[config.mk]
export PLATFORM = ihp-sg13g2
export DESIGN_NAME = mult_seq_ctrl
export DESIGN_NICKNAME = d
export VERILOG_FILES = /design/src/rtl/mult_seq_ctrl.sv
export SDC_FILE = /design/constraint.sdc
export NUM_CORES = 1
export LEC_CHECK = 0
export BUFFER_PORTS_ARGS = -buffer_cell sg13g2_buf_2
export CORE_MARGIN = 20
export CORE_UTILIZATION = 65
export CTS_BUF_LIST = sg13g2_buf_4
export CTS_CLUSTER_DIAMETER = 100
export DETAILED_ROUTE_END_ITERATION = 7
export GPL_ROUTABILITY_DRIVEN = 0
export PLACE_DENSITY = 0.88
export SYNTH_ARGS = -nofsm -noshare
export SYNTH_HDL_FRONTEND = slang
export SYNTH_SLANG_ARGS = --single-unit
[constraint.sdc]
create_clock -name clk -period 10.3 [get_ports clk]
set_input_delay 0.515 -clock clk [delete_from_list [all_inputs] [get_ports clk]]
set_output_delay 0.515 -clock clk [all_outputs]
set_load 0.005 [all_outputs]
[src/rtl/mult_seq_ctrl.sv]
// Sequential shift-and-add multiplier with a four-state control FSM.
// Signed operands are reduced to magnitudes on accept and the product sign
// is restored with a single two's-complement negation in the FIX state.
module mult_seq_ctrl #(
  parameter int WIDTH = 32
) (
  input  logic             clk,
  input  logic             rst,
  input  logic             start,
  input  logic             is_signed,
  input  logic [WIDTH-1:0] srcA,
  input  logic [WIDTH-1:0] srcB,
  output logic             busy,
  output logic             done,
  output logic [WIDTH-1:0] hi,
  output logic [WIDTH-1:0] lo
);

  localparam int CW = $clog2(WIDTH);

  typedef enum logic [1:0] {
    IDLE = 2'd0,
    CALC = 2'd1,
    FIX  = 2'd2,
    DONE = 2'd3
  } state_t;

  state_t state, nextState;

  logic             accept;
  logic [WIDTH-1:0] aMag;
  logic [WIDTH-1:0] acc;
  logic [WIDTH-1:0] mq;
  logic [CW-1:0]    cnt;
  logic             neg;

  logic [WIDTH-1:0]   magA;
  logic [WIDTH-1:0]   magB;
  logic [WIDTH:0]     sum;
  logic [2*WIDTH-1:0] prod;
  logic [2*WIDTH-1:0] negProd;

  // Operand magnitudes and the per-cycle add; the most negative value
  // wraps to itself, which read as unsigned is exactly its magnitude.
  always_comb begin
    magA    = (is_signed && srcA[WIDTH-1]) ? (~srcA + 1'b1) : srcA;
    magB    = (is_signed && srcB[WIDTH-1]) ? (~srcB + 1'b1) : srcB;
    sum     = {1'b0, acc} + (mq[0] ? {1'b0, aMag} : {(WIDTH+1){1'b0}});
    prod    = {acc, mq};
    negProd = ~prod + 1'b1;
  end

  // State register; reset drops straight back to IDLE and aborts any run.
  always_ff @(posedge clk or posedge rst) begin
    if (rst) begin
      state <= IDLE;
    end else begin
      state <= nextState;
    end
  end

  // Next-state logic; start is only honoured in IDLE or DONE.
  always_comb begin
    nextState = state;
    accept    = 1'b0;
    busy      = 1'b0;
    done      = 1'b0;
    case (state)
      IDLE: begin
        if (start) begin
          accept    = 1'b1;
          nextState = CALC;
        end
      end
      CALC: begin
        busy = 1'b1;
        if (cnt == '0) begin
          nextState = FIX;
        end
      end
      FIX: begin
        busy      = 1'b1;
        nextState = DONE;
      end
      DONE: begin
        done = 1'b1;
        if (start) begin
          accept    = 1'b1;
          nextState = CALC;
        end else begin
          nextState = IDLE;
        end
      end
      default: nextState = IDLE;
    endcase
  end

  // Datapath: capture on accept, shift-add through CALC, sign-fix into hi/lo.
  always_ff @(posedge clk or posedge rst) begin
    if (rst) begin
      aMag <= '0;
      acc  <= '0;
      mq   <= '0;
      cnt  <= '0;
      neg  <= 1'b0;
      hi   <= '0;
      lo   <= '0;
    end else if (accept) begin
      aMag <= magA;
      mq   <= magB;
      acc  <= '0;
      cnt  <= CW'(WIDTH - 1);
      neg  <= is_signed & (srcA[WIDTH-1] ^ srcB[WIDTH-1]);
    end else begin
      case (state)
        CALC: begin
          acc <= sum[WIDTH:1];
          mq  <= {sum[0], mq[WIDTH-1:1]};
          if (cnt != '0) begin
            cnt <= cnt - 1'b1;
          end
        end
        FIX: begin
          {hi, lo} <= neg ? negProd : prod;
        end
        default: begin
        end
      endcase
    end
  end

endmodule

[ihp-sg13g2_excerpts/config.mk]
# Some lines of ihp-sg13g2/config.mk
# A value set with ?= is a default, which the design's own settings replace.
export DONT_USE_CELLS += \
sg13g2_lgcp_1 \
sg13g2_sighold \
sg13g2_slgcp_1 \
sg13g2_dfrbp_2
export IO_PLACER_V ?= Metal2
export IO_PLACER_H ?= Metal3
export MIN_ROUTING_LAYER    ?= Metal2
export MAX_ROUTING_LAYER    ?= Metal5
[ihp-sg13g2_excerpts/tech.lef]
# Some lines of ihp-sg13g2/lef/sg13g2_tech.lef
LAYER Metal2
  TYPE ROUTING ;
  DIRECTION VERTICAL ;
  PITCH 0.48 ;
  WIDTH 0.20 ;
END Metal2
LAYER Metal3
  TYPE ROUTING ;
  DIRECTION HORIZONTAL ;
  PITCH 0.42 ;
  WIDTH 0.20 ;
END Metal3
LAYER Metal4
  TYPE ROUTING ;
  DIRECTION VERTICAL ;
  PITCH 0.48 ;
  WIDTH 0.20 ;
END Metal4
LAYER Metal5
  TYPE ROUTING ;
  DIRECTION HORIZONTAL ;
  PITCH 0.42 ;
  WIDTH 0.20 ;
END Metal5
# Some lines of ihp-sg13g2/lef/sg13g2_stdcell.lef
SITE CoreSite
  CLASS CORE ;
  SIZE 0.48 BY 3.78 ;
END CoreSite
[ihp-sg13g2_excerpts/setRC.tcl]
# Some lines of ihp-sg13g2/setRC.tcl
# kohm/um and pF/um, for estimates until the routed wires are extracted.
set_layer_rc -layer Metal2 -resistance 2.53519E-03 -capacitance 1.69121E-04
set_layer_rc -layer Metal3 -resistance 1.54329E-03 -capacitance 1.82832E-04
set_layer_rc -layer Metal4 -resistance 6.31424E-04 -capacitance 1.66454E-04
set_layer_rc -layer Metal5 -resistance 6.84051E-04 -capacitance 8.57431E-05
set_wire_rc -signal -resistance 2.07259E-03 -capacitance 1.73072E-04
set_wire_rc -clock -resistance 2.48603E-03 -capacitance 1.44812E-04
[ihp-sg13g2_excerpts/cells.lib]
/* An excerpt, not the whole library; the values are those that the flow read. It holds, for a
   selection of cell families, the type with the most total area after synthesis. Some cells of the
   worst setup path after layout are included. Delay tables are given for some arcs of that path,
   cut to the rows and columns near its slews and loads. Where several tables fit an arc's edges,
   the slowest sets its delay; tables that set no delay on this path are left out. Other cells,
   attributes and tables are omitted. */
/* ihp-sg13g2/lib/sg13g2_stdcell_typ_1p20V_25C.lib */
library (sg13g2_stdcell_typ_1p20V_25C) {
  delay_model : table_lookup;
  capacitive_load_unit (1,pf);
  leakage_power_unit : "1pW";
  time_unit : "1ns";
  voltage_unit : "1V";
  nom_temperature : 25;
  nom_voltage : 1.2;
  operating_conditions (sg13g2_stdcell_typ_1p20V_25C) {
    process : 1;
    temperature : 25;
    voltage : 1.2;
  }
  lu_table_template (TIMING_DELAY_7x7ds1) {
    variable_1 : input_net_transition;
    variable_2 : total_output_net_capacitance;
  }
  cell (sg13g2_a21o_1) {
    area : 12.7008;
    pin (X) {
      direction : "output";
      function : "((A1*A2)+B1)";
      timing () {
        related_pin : "B1";
        timing_sense : positive_unate;
        timing_type : combinational;
        when : "(A1 * !A2)";
        cell_rise (TIMING_DELAY_7x7ds1) {
          index_1 ("0.0966, 0.174, 0.3294");
          index_2 ("0.001, 0.0234, 0.039");
          values ( \
            "0.0869486, 0.154797, 0.198204", \
            "0.1082, 0.178382, 0.221807", \
            "0.137853, 0.21279, 0.256154" \
          );
        }
      }
    }
    pin (A1) {
      direction : "input";
      capacitance : 0.00271758;
    }
    pin (A2) {
      direction : "input";
      capacitance : 0.00280734;
    }
    pin (B1) {
      direction : "input";
      capacitance : 0.00263163;
    }
  }
  cell (sg13g2_buf_1) {
    area : 7.2576;
    pin (X) {
      direction : "output";
      function : "A";
      timing () {
        related_pin : "A";
        timing_sense : positive_unate;
        timing_type : combinational;
        cell_rise (TIMING_DELAY_7x7ds1) {
          index_1 ("0.0186, 0.0966, 0.174");
          index_2 ("0.0234, 0.039");
          values ( \
            "0.115315, 0.158891", \
            "0.149228, 0.192875", \
            "0.170779, 0.214343" \
          );
        }
      }
    }
    pin (A) {
      direction : "input";
      capacitance : 0.00226339;
    }
  }
  cell (sg13g2_dfrbpq_1) {
    area : 48.9888;
    cell_leakage_power : 510.516;
    pin (Q) {
      direction : "output";
      function : "IQ";
      timing () {
        related_pin : "CLK";
        timing_sense : non_unate;
        timing_type : rising_edge;
        cell_rise (TIMING_DELAY_7x7ds1) {
          index_1 ("0.0186, 0.0966");
          index_2 ("0.0234, 0.039");
          values ( \
            "0.221556, 0.264872", \
            "0.259702, 0.303134" \
          );
        }
      }
    }
    pin (CLK) {
      direction : "input";
      capacitance : 0.00276968;
    }
    pin (D) {
      direction : "input";
      capacitance : 0.00141962;
    }
    pin (RESET_B) {
      direction : "input";
      capacitance : 0.00508666;
    }
    ff (IQ,IQN) {
      clear : "RESET_B'";
      clocked_on : "CLK";
      next_state : "D";
    }
  }
  cell (sg13g2_nand2_1) {
    area : 7.2576;
    cell_leakage_power : 81.2456;
    pin (Y) {
      direction : "output";
      function : "!(A*B)";
    }
    pin (A) {
      direction : "input";
      capacitance : 0.00288593;
    }
    pin (B) {
      direction : "input";
      capacitance : 0.00297812;
    }
  }
  cell (sg13g2_nand4_1) {
    area : 10.8864;
    pin (Y) {
      direction : "output";
      function : "!(A*B*C*D)";
      timing () {
        related_pin : "D";
        timing_sense : negative_unate;
        timing_type : combinational;
        cell_fall (TIMING_DELAY_7x7ds1) {
          index_1 ("0.0966, 0.174, 0.3294");
          index_2 ("0.001, 0.0234");
          values ( \
            "0.108794, 0.289985", \
            "0.1265, 0.313436", \
            "0.15249, 0.354015" \
          );
        }
      }
    }
    pin (A) {
      direction : "input";
      capacitance : 0.00287103;
    }
    pin (B) {
      direction : "input";
      capacitance : 0.00301034;
    }
    pin (C) {
      direction : "input";
      capacitance : 0.00302907;
    }
    pin (D) {
      direction : "input";
      capacitance : 0.00299934;
    }
  }
  cell (sg13g2_nor4_1) {
    area : 10.8864;
    pin (Y) {
      direction : "output";
      function : "!(A+B+C+D)";
      timing () {
        related_pin : "B";
        timing_sense : negative_unate;
        timing_type : combinational;
        cell_rise (TIMING_DELAY_7x7ds1) {
          index_1 ("0.0966, 0.174");
          index_2 ("0.001, 0.0234");
          values ( \
            "0.136035, 0.404107", \
            "0.152795, 0.425111" \
          );
        }
      }
    }
    pin (A) {
      direction : "input";
      capacitance : 0.00298675;
    }
    pin (B) {
      direction : "input";
      capacitance : 0.003003;
    }
    pin (C) {
      direction : "input";
      capacitance : 0.00297233;
    }
    pin (D) {
      direction : "input";
      capacitance : 0.00283259;
    }
  }
  cell (sg13g2_o21ai_1) {
    area : 9.072;
    cell_leakage_power : 126.64;
    pin (Y) {
      direction : "output";
      function : "!((A1+A2)*B1)";
      timing () {
        related_pin : "B1";
        timing_sense : negative_unate;
        timing_type : combinational;
        when : "(!A1 * A2)";
        cell_rise (TIMING_DELAY_7x7ds1) {
          index_1 ("0.0186, 0.0966");
          index_2 ("0.001, 0.0234");
          values ( \
            "0.0262113, 0.103863", \
            "0.049992, 0.147256" \
          );
        }
      }
    }
    pin (A1) {
      direction : "input";
      capacitance : 0.00337155;
    }
    pin (A2) {
      direction : "input";
      capacitance : 0.0033406;
    }
    pin (B1) {
      direction : "input";
      capacitance : 0.00320963;
    }
  }
  cell (sg13g2_or4_1) {
    area : 14.5152;
    pin (X) {
      direction : "output";
      function : "(A+B+C+D)";
      timing () {
        related_pin : "A";
        timing_sense : positive_unate;
        timing_type : combinational;
        cell_fall (TIMING_DELAY_7x7ds1) {
          index_1 ("0.0966, 0.174, 0.3294");
          index_2 ("0.001, 0.0234");
          values ( \
            "0.21251, 0.299456", \
            "0.231399, 0.318971", \
            "0.259576, 0.349301" \
          );
        }
      }
    }
    pin (A) {
      direction : "input";
      capacitance : 0.00258785;
    }
    pin (B) {
      direction : "input";
      capacitance : 0.00249715;
    }
    pin (C) {
      direction : "input";
      capacitance : 0.00246439;
    }
    pin (D) {
      direction : "input";
      capacitance : 0.00238229;
    }
  }
  cell (sg13g2_xor2_1) {
    area : 14.5152;
    cell_leakage_power : 184.817;
    pin (X) {
      direction : "output";
      function : "(A^B)";
    }
    pin (A) {
      direction : "input";
      capacitance : 0.00574527;
    }
    pin (B) {
      direction : "input";
      capacitance : 0.00513561;
    }
  }
}
[Use of the excerpt's cells after synthesis]
Instances and area
  dfrbpq_1: number 168, area of all instances 8230.1 um2
  o21ai_1: number 262, area of all instances 2376.9 um2
  nand2_1: number 241, area of all instances 1749.1 um2
  xor2_1: number 92, area of all instances 1335.4 um2
  buf_1: number 135, area of all instances 979.8 um2
  a21o_1: number 20, area of all instances 254.0 um2
  nand4_1: number 15, area of all instances 163.3 um2
  or4_1: number 11, area of all instances 159.7 um2
  nor4_1: number 14, area of all instances 152.4 um2
  other types (20): number 537, area of all instances 5447.6 um2
  all cells: number 1495, area of all instances 20848.2 um2

[Worst setup path after layout, arc by arc]
Extracted parasitics: loads include the wires, and delays are computed at the effective capacitance, not at the whole load.
Start of the path
  kind: register to register
  clock arrival at the launching flip-flop: 0.4004 ns
Arc by arc
  dfrbpq_1: pins CLK to Q, edge in and out rise to rise, wire delay to the input 0.0000 ns, slew at the input 0.0451 ns, load 0.0289 pF, arc delay 0.2497 ns
  buf_1: pins A to X, edge in and out rise to rise, wire delay to the input 0.0005 ns, slew at the input 0.1230 ns, load 0.0325 pF, arc delay 0.1818 ns
  buf_1: pins A to X, edge in and out rise to rise, wire delay to the input 0.0006 ns, slew at the input 0.1385 ns, load 0.0302 pF, arc delay 0.1798 ns
  buf_1: pins A to X, edge in and out rise to rise, wire delay to the input 0.0003 ns, slew at the input 0.1292 ns, load 0.0288 pF, arc delay 0.1732 ns
  buf_1: pins A to X, edge in and out rise to rise, wire delay to the input 0.0005 ns, slew at the input 0.1237 ns, load 0.0366 pF, arc delay 0.1935 ns
  buf_1: pins A to X, edge in and out rise to rise, wire delay to the input 0.0005 ns, slew at the input 0.1549 ns, load 0.0346 pF, arc delay 0.1965 ns
  nand2_1: pins B to Y, edge in and out rise to fall, wire delay to the input 0.0003 ns, slew at the input 0.1471 ns, load 0.0060 pF, arc delay 0.0952 ns
  xor2_1: pins B to X, edge in and out fall to fall, wire delay to the input 0.0000 ns, slew at the input 0.0613 ns, load 0.0198 pF, arc delay 0.1498 ns
  nor4_1: pins B to Y, edge in and out fall to rise, wire delay to the input 0.0002 ns, slew at the input 0.1462 ns, load 0.0136 pF, arc delay 0.2990 ns
  a221oi_1: pins C1 to Y, edge in and out rise to fall, wire delay to the input 0.0001 ns, slew at the input 0.2789 ns, load 0.0100 pF, arc delay 0.1235 ns
  or4_1: pins A to X, edge in and out fall to fall, wire delay to the input 0.0001 ns, slew at the input 0.1209 ns, load 0.0039 pF, arc delay 0.2298 ns
  o21ai_1: pins A2 to Y, edge in and out fall to rise, wire delay to the input 0.0000 ns, slew at the input 0.0444 ns, load 0.0171 pF, arc delay 0.1829 ns
  o21ai_1: pins A1 to Y, edge in and out rise to fall, wire delay to the input 0.0003 ns, slew at the input 0.2013 ns, load 0.0040 pF, arc delay 0.1098 ns
  o21ai_1: pins B1 to Y, edge in and out fall to rise, wire delay to the input 0.0000 ns, slew at the input 0.0632 ns, load 0.0200 pF, arc delay 0.1152 ns
  nand4_1: pins D to Y, edge in and out rise to fall, wire delay to the input 0.0001 ns, slew at the input 0.2301 ns, load 0.0092 pF, arc delay 0.2060 ns
  nand4_1: pins B to Y, edge in and out fall to rise, wire delay to the input 0.0001 ns, slew at the input 0.1516 ns, load 0.0103 pF, arc delay 0.1095 ns
  a22oi_1: pins B2 to Y, edge in and out rise to fall, wire delay to the input 0.0001 ns, slew at the input 0.0813 ns, load 0.0051 pF, arc delay 0.0744 ns
  o21ai_1: pins B1 to Y, edge in and out fall to rise, wire delay to the input 0.0000 ns, slew at the input 0.0645 ns, load 0.0078 pF, arc delay 0.0673 ns
  a21o_1: pins B1 to X, edge in and out rise to rise, wire delay to the input 0.0001 ns, slew at the input 0.1152 ns, load 0.0055 pF, arc delay 0.1058 ns
  nand4_1: pins C to Y, edge in and out rise to fall, wire delay to the input 0.0001 ns, slew at the input 0.0374 ns, load 0.0019 pF, arc delay 0.0925 ns
At the end point
  arrival time: 3.5394 ns
  data required time: 10.5737 ns
  setup slack: 7.0343 ns

==> flow_summary.ini <==
[die]
coreArea_um2 = 31050
die_area_um2 = 48000
tap_cells = 0
die_width_um = 219.1
start_util_pct = 67.15
fp-row-count = 46
ios = 134
fp.dieH_um = 219.1

[setup_path]
critPathKind = reg2reg
slowest_delay_ps = 300
cp.arrival_ps = 3540
end_kind = flip-flop
crit_top_cell = buf_1
timing.critical_path.buf_inv = 5
crit_family = simple AND/OR/NAND/NOR gates
crit_fanout = 8
startpoint_type = flip-flop
cpMaxStageDelayCell = nor4_1
path_cells = buf_1 > buf_1 > buf_1 > buf_1 > buf_1 > nand2_1 > xor2_1 > nor4_1 > a221oi_1 > or4_1 > o21ai_1 > o21ai_1 > o21ai_1 > nand4_1 > nand4_1 > a22oi_1 > o21ai_1 > a21o_1 > nand4_1
cp.required_ps = 10570

[yosys]
syn_nets = 1563
synth.distinct_cells = 29
synth_common_cells = o21ai_1, nand2_1, dfrbpq_1, buf_1, nor2_1
ys_ff_latch = 168
synth_top_area_share_pct = 39.48
ys.flop_type = dfrbpq_1
netlist_instances = 1495
yosys-top-cells-area = dfrbpq_1, o21ai_1, nand2_1
synth-warning-count = 1
synth.most_common_cell = o21ai_1
seq_area_frac_synth_pct = 39.48
netlist_area_um2 = 20850
synth_area_leader_cell = dfrbpq_1
avgSynthCellArea_um2 = 13.95

[timing]
tns_ps = 0
skew_ps = 16.46
hold_viol_final = 0
setup_viol = 0
fin_ws_ps = 7034
rsz0062_at_grt = no
fin_crit_ps = 3266
timing.final.crit_share_pct = 31.71
drv_fanout = 1
slew_headroom_pct = 84.95
tightest_slew_ps = 377.4
max_freq_mhz = 306.2
slew_viol_final = 0

[drt]
first_pass_iters = 5
via_per_inst = 6.359
drc_errors = 0
ant_nets = 0
routedWlPerCell_um = 24.23
routed_wl_mm = 40.81
vias = 10710
drt_iter0_markers = 590

[clock_network]
clkTransAtPathRegs_ps = 50
htreeDepth = 5
cts-root-buf = buf_4
postCtsSetupBuffers = 0
cts_tree = done
cts_buffers = 49
numClockSinks = 168
ctsLongestPathBuffers = 3
worstSkewPairLatency_ps = 400
cts_hold_buf = 0
cts.repair.resized = 0

[layout]
filler_cell_count = 1417
nets = 1746
diodes = 0
drive_gt1_share_pct = 10.99
syn2layout_area_growth_pct = 9.251
finalInstanceArea_um2 = 22780

[placed_design]
place_area_um2 = 22020
dp_hpwl_mm = 32.84
io_buffer_count = 133
pre_cts_slack_ps = 7114

[global_routing]
grt_max_degree = 17
grt_pass1_vias = 10440
globalRouteOverflowTotal = 0
grt_antenna_before_repair = 0
grt_first_pass_wirelength_mm = 64.72
track_usage_pct = 11.16

[power]
totalPowerFinal_w = 0.003040
leakage_nw = 648.9
irDropWorstVdd_v = 0.002677
p_per_area_nw_per_um2 = 133.5

[outcome]
failed_checks = max-fanout violations
status = finished with violations

[run]
cap_violations = 0

[min_path]
min_path_type = reg2reg
-- worst paths after layout --
check                           start  endpoint  cells after the start  slack (ps)
worst max-delay path            mq[0]   acc[30]                     19        7030
worst min-delay path            hi[4]     hi[4]                      2         280
worst max register to register  mq[0]   acc[30]                     19        7030
worst min register to register  hi[4]     hi[4]                      2         280
max in group asynchronous         rst  aMag[16]                      7        8570
min in group asynchronous         rst    cnt[1]                      2         500
-- per-stage QoR --
step	utilization [%]	hold WS, ps	std cells
6_report	73.36	282.8	1684
5_1_grt	73.36	294.9	1684
4_1_cts	73.36	286.7	1684
3_5_place_dp	70.93	275.0	1627
3_3_place_gp	70.93	271.2	1627
2_1_floorplan	-	269.9	1495
-- layer usage --
metal | vias to the layer above | track usage (%) | wire [µm]
Metal5 | - | 0 | 154
Metal4 | 17 | 0.1102 | 1779
Metal3 | 348 | 19.36 | 19560
Metal2 | 4846 | 25.85 | 19310
Metal1 | 5497 | - | -
-- power by group --
part / total, W / internal (W) / switching [W]
Sequential: 0.00148 / 0.00128 / 0.000198
Combinational: 0.00122 / 0.000530 / 0.000694
Clock: 0.000340 / 0.000176 / 0.000164
Total: 0.00304 / 0.00198 / 0.00106
-- cell families (layout without fill, tap and decap cells) --
family	Yosys count	count (layout)	synth area share, %
XOR/XNOR	180	180	12.53
flip-flops	168	168	39.48
AND/OR/NAND/NOR	579	579	23.61
AO/OA/AOI/OAI	359	359	16.30
buffers and inverters	188	377	6.249
multiplexers	21	21	1.828
-- state kept, by name, summed over array words and instances, names as in the netlist --
signal and flops:
aMag 32, acc 32, cnt 5, hi 32
lo 32, mq 32, neg 1, state 2
-- cells in the final DEF (no fill, tap or decap), types with 27 or more instances in the layout --
cell      count
a21oi_1      46
xor2_1       92
buf_4        49
or2_1        31
a22oi_1      27
nand3_1      48
buf_2       133
inv_1        56
o21ai_1     262
dfrbpq_1    168
buf_1       139
nor2_1       95
nand2_1     241
nor3_1       28
xnor2_1      88
-- worst register-to-register path: cells and delay by family, from the launching register on --
kind / cells / stage delay (ps)
AND/OR/NAND/NOR: 6 / 1040
XOR/XNOR: 1 / 150
buffers and inverters: 5 / 920
AO/OA/AOI/OAI: 7 / 780
flip-flops: 1 / 250
-- area by class of cell --
class                   instances  area [µm²]  area share [%]
flip-flops and latches        168        8230           36.13
inverters                      48       261.3           1.147
clock inverters                 8       43.55          0.1912
clock buffers                  49       711.2           3.123
repair buffers                272        2215           9.726
multi-input cells            1139       11320           49.68
No activity file was read; power rests on OpenSTA's default activity.
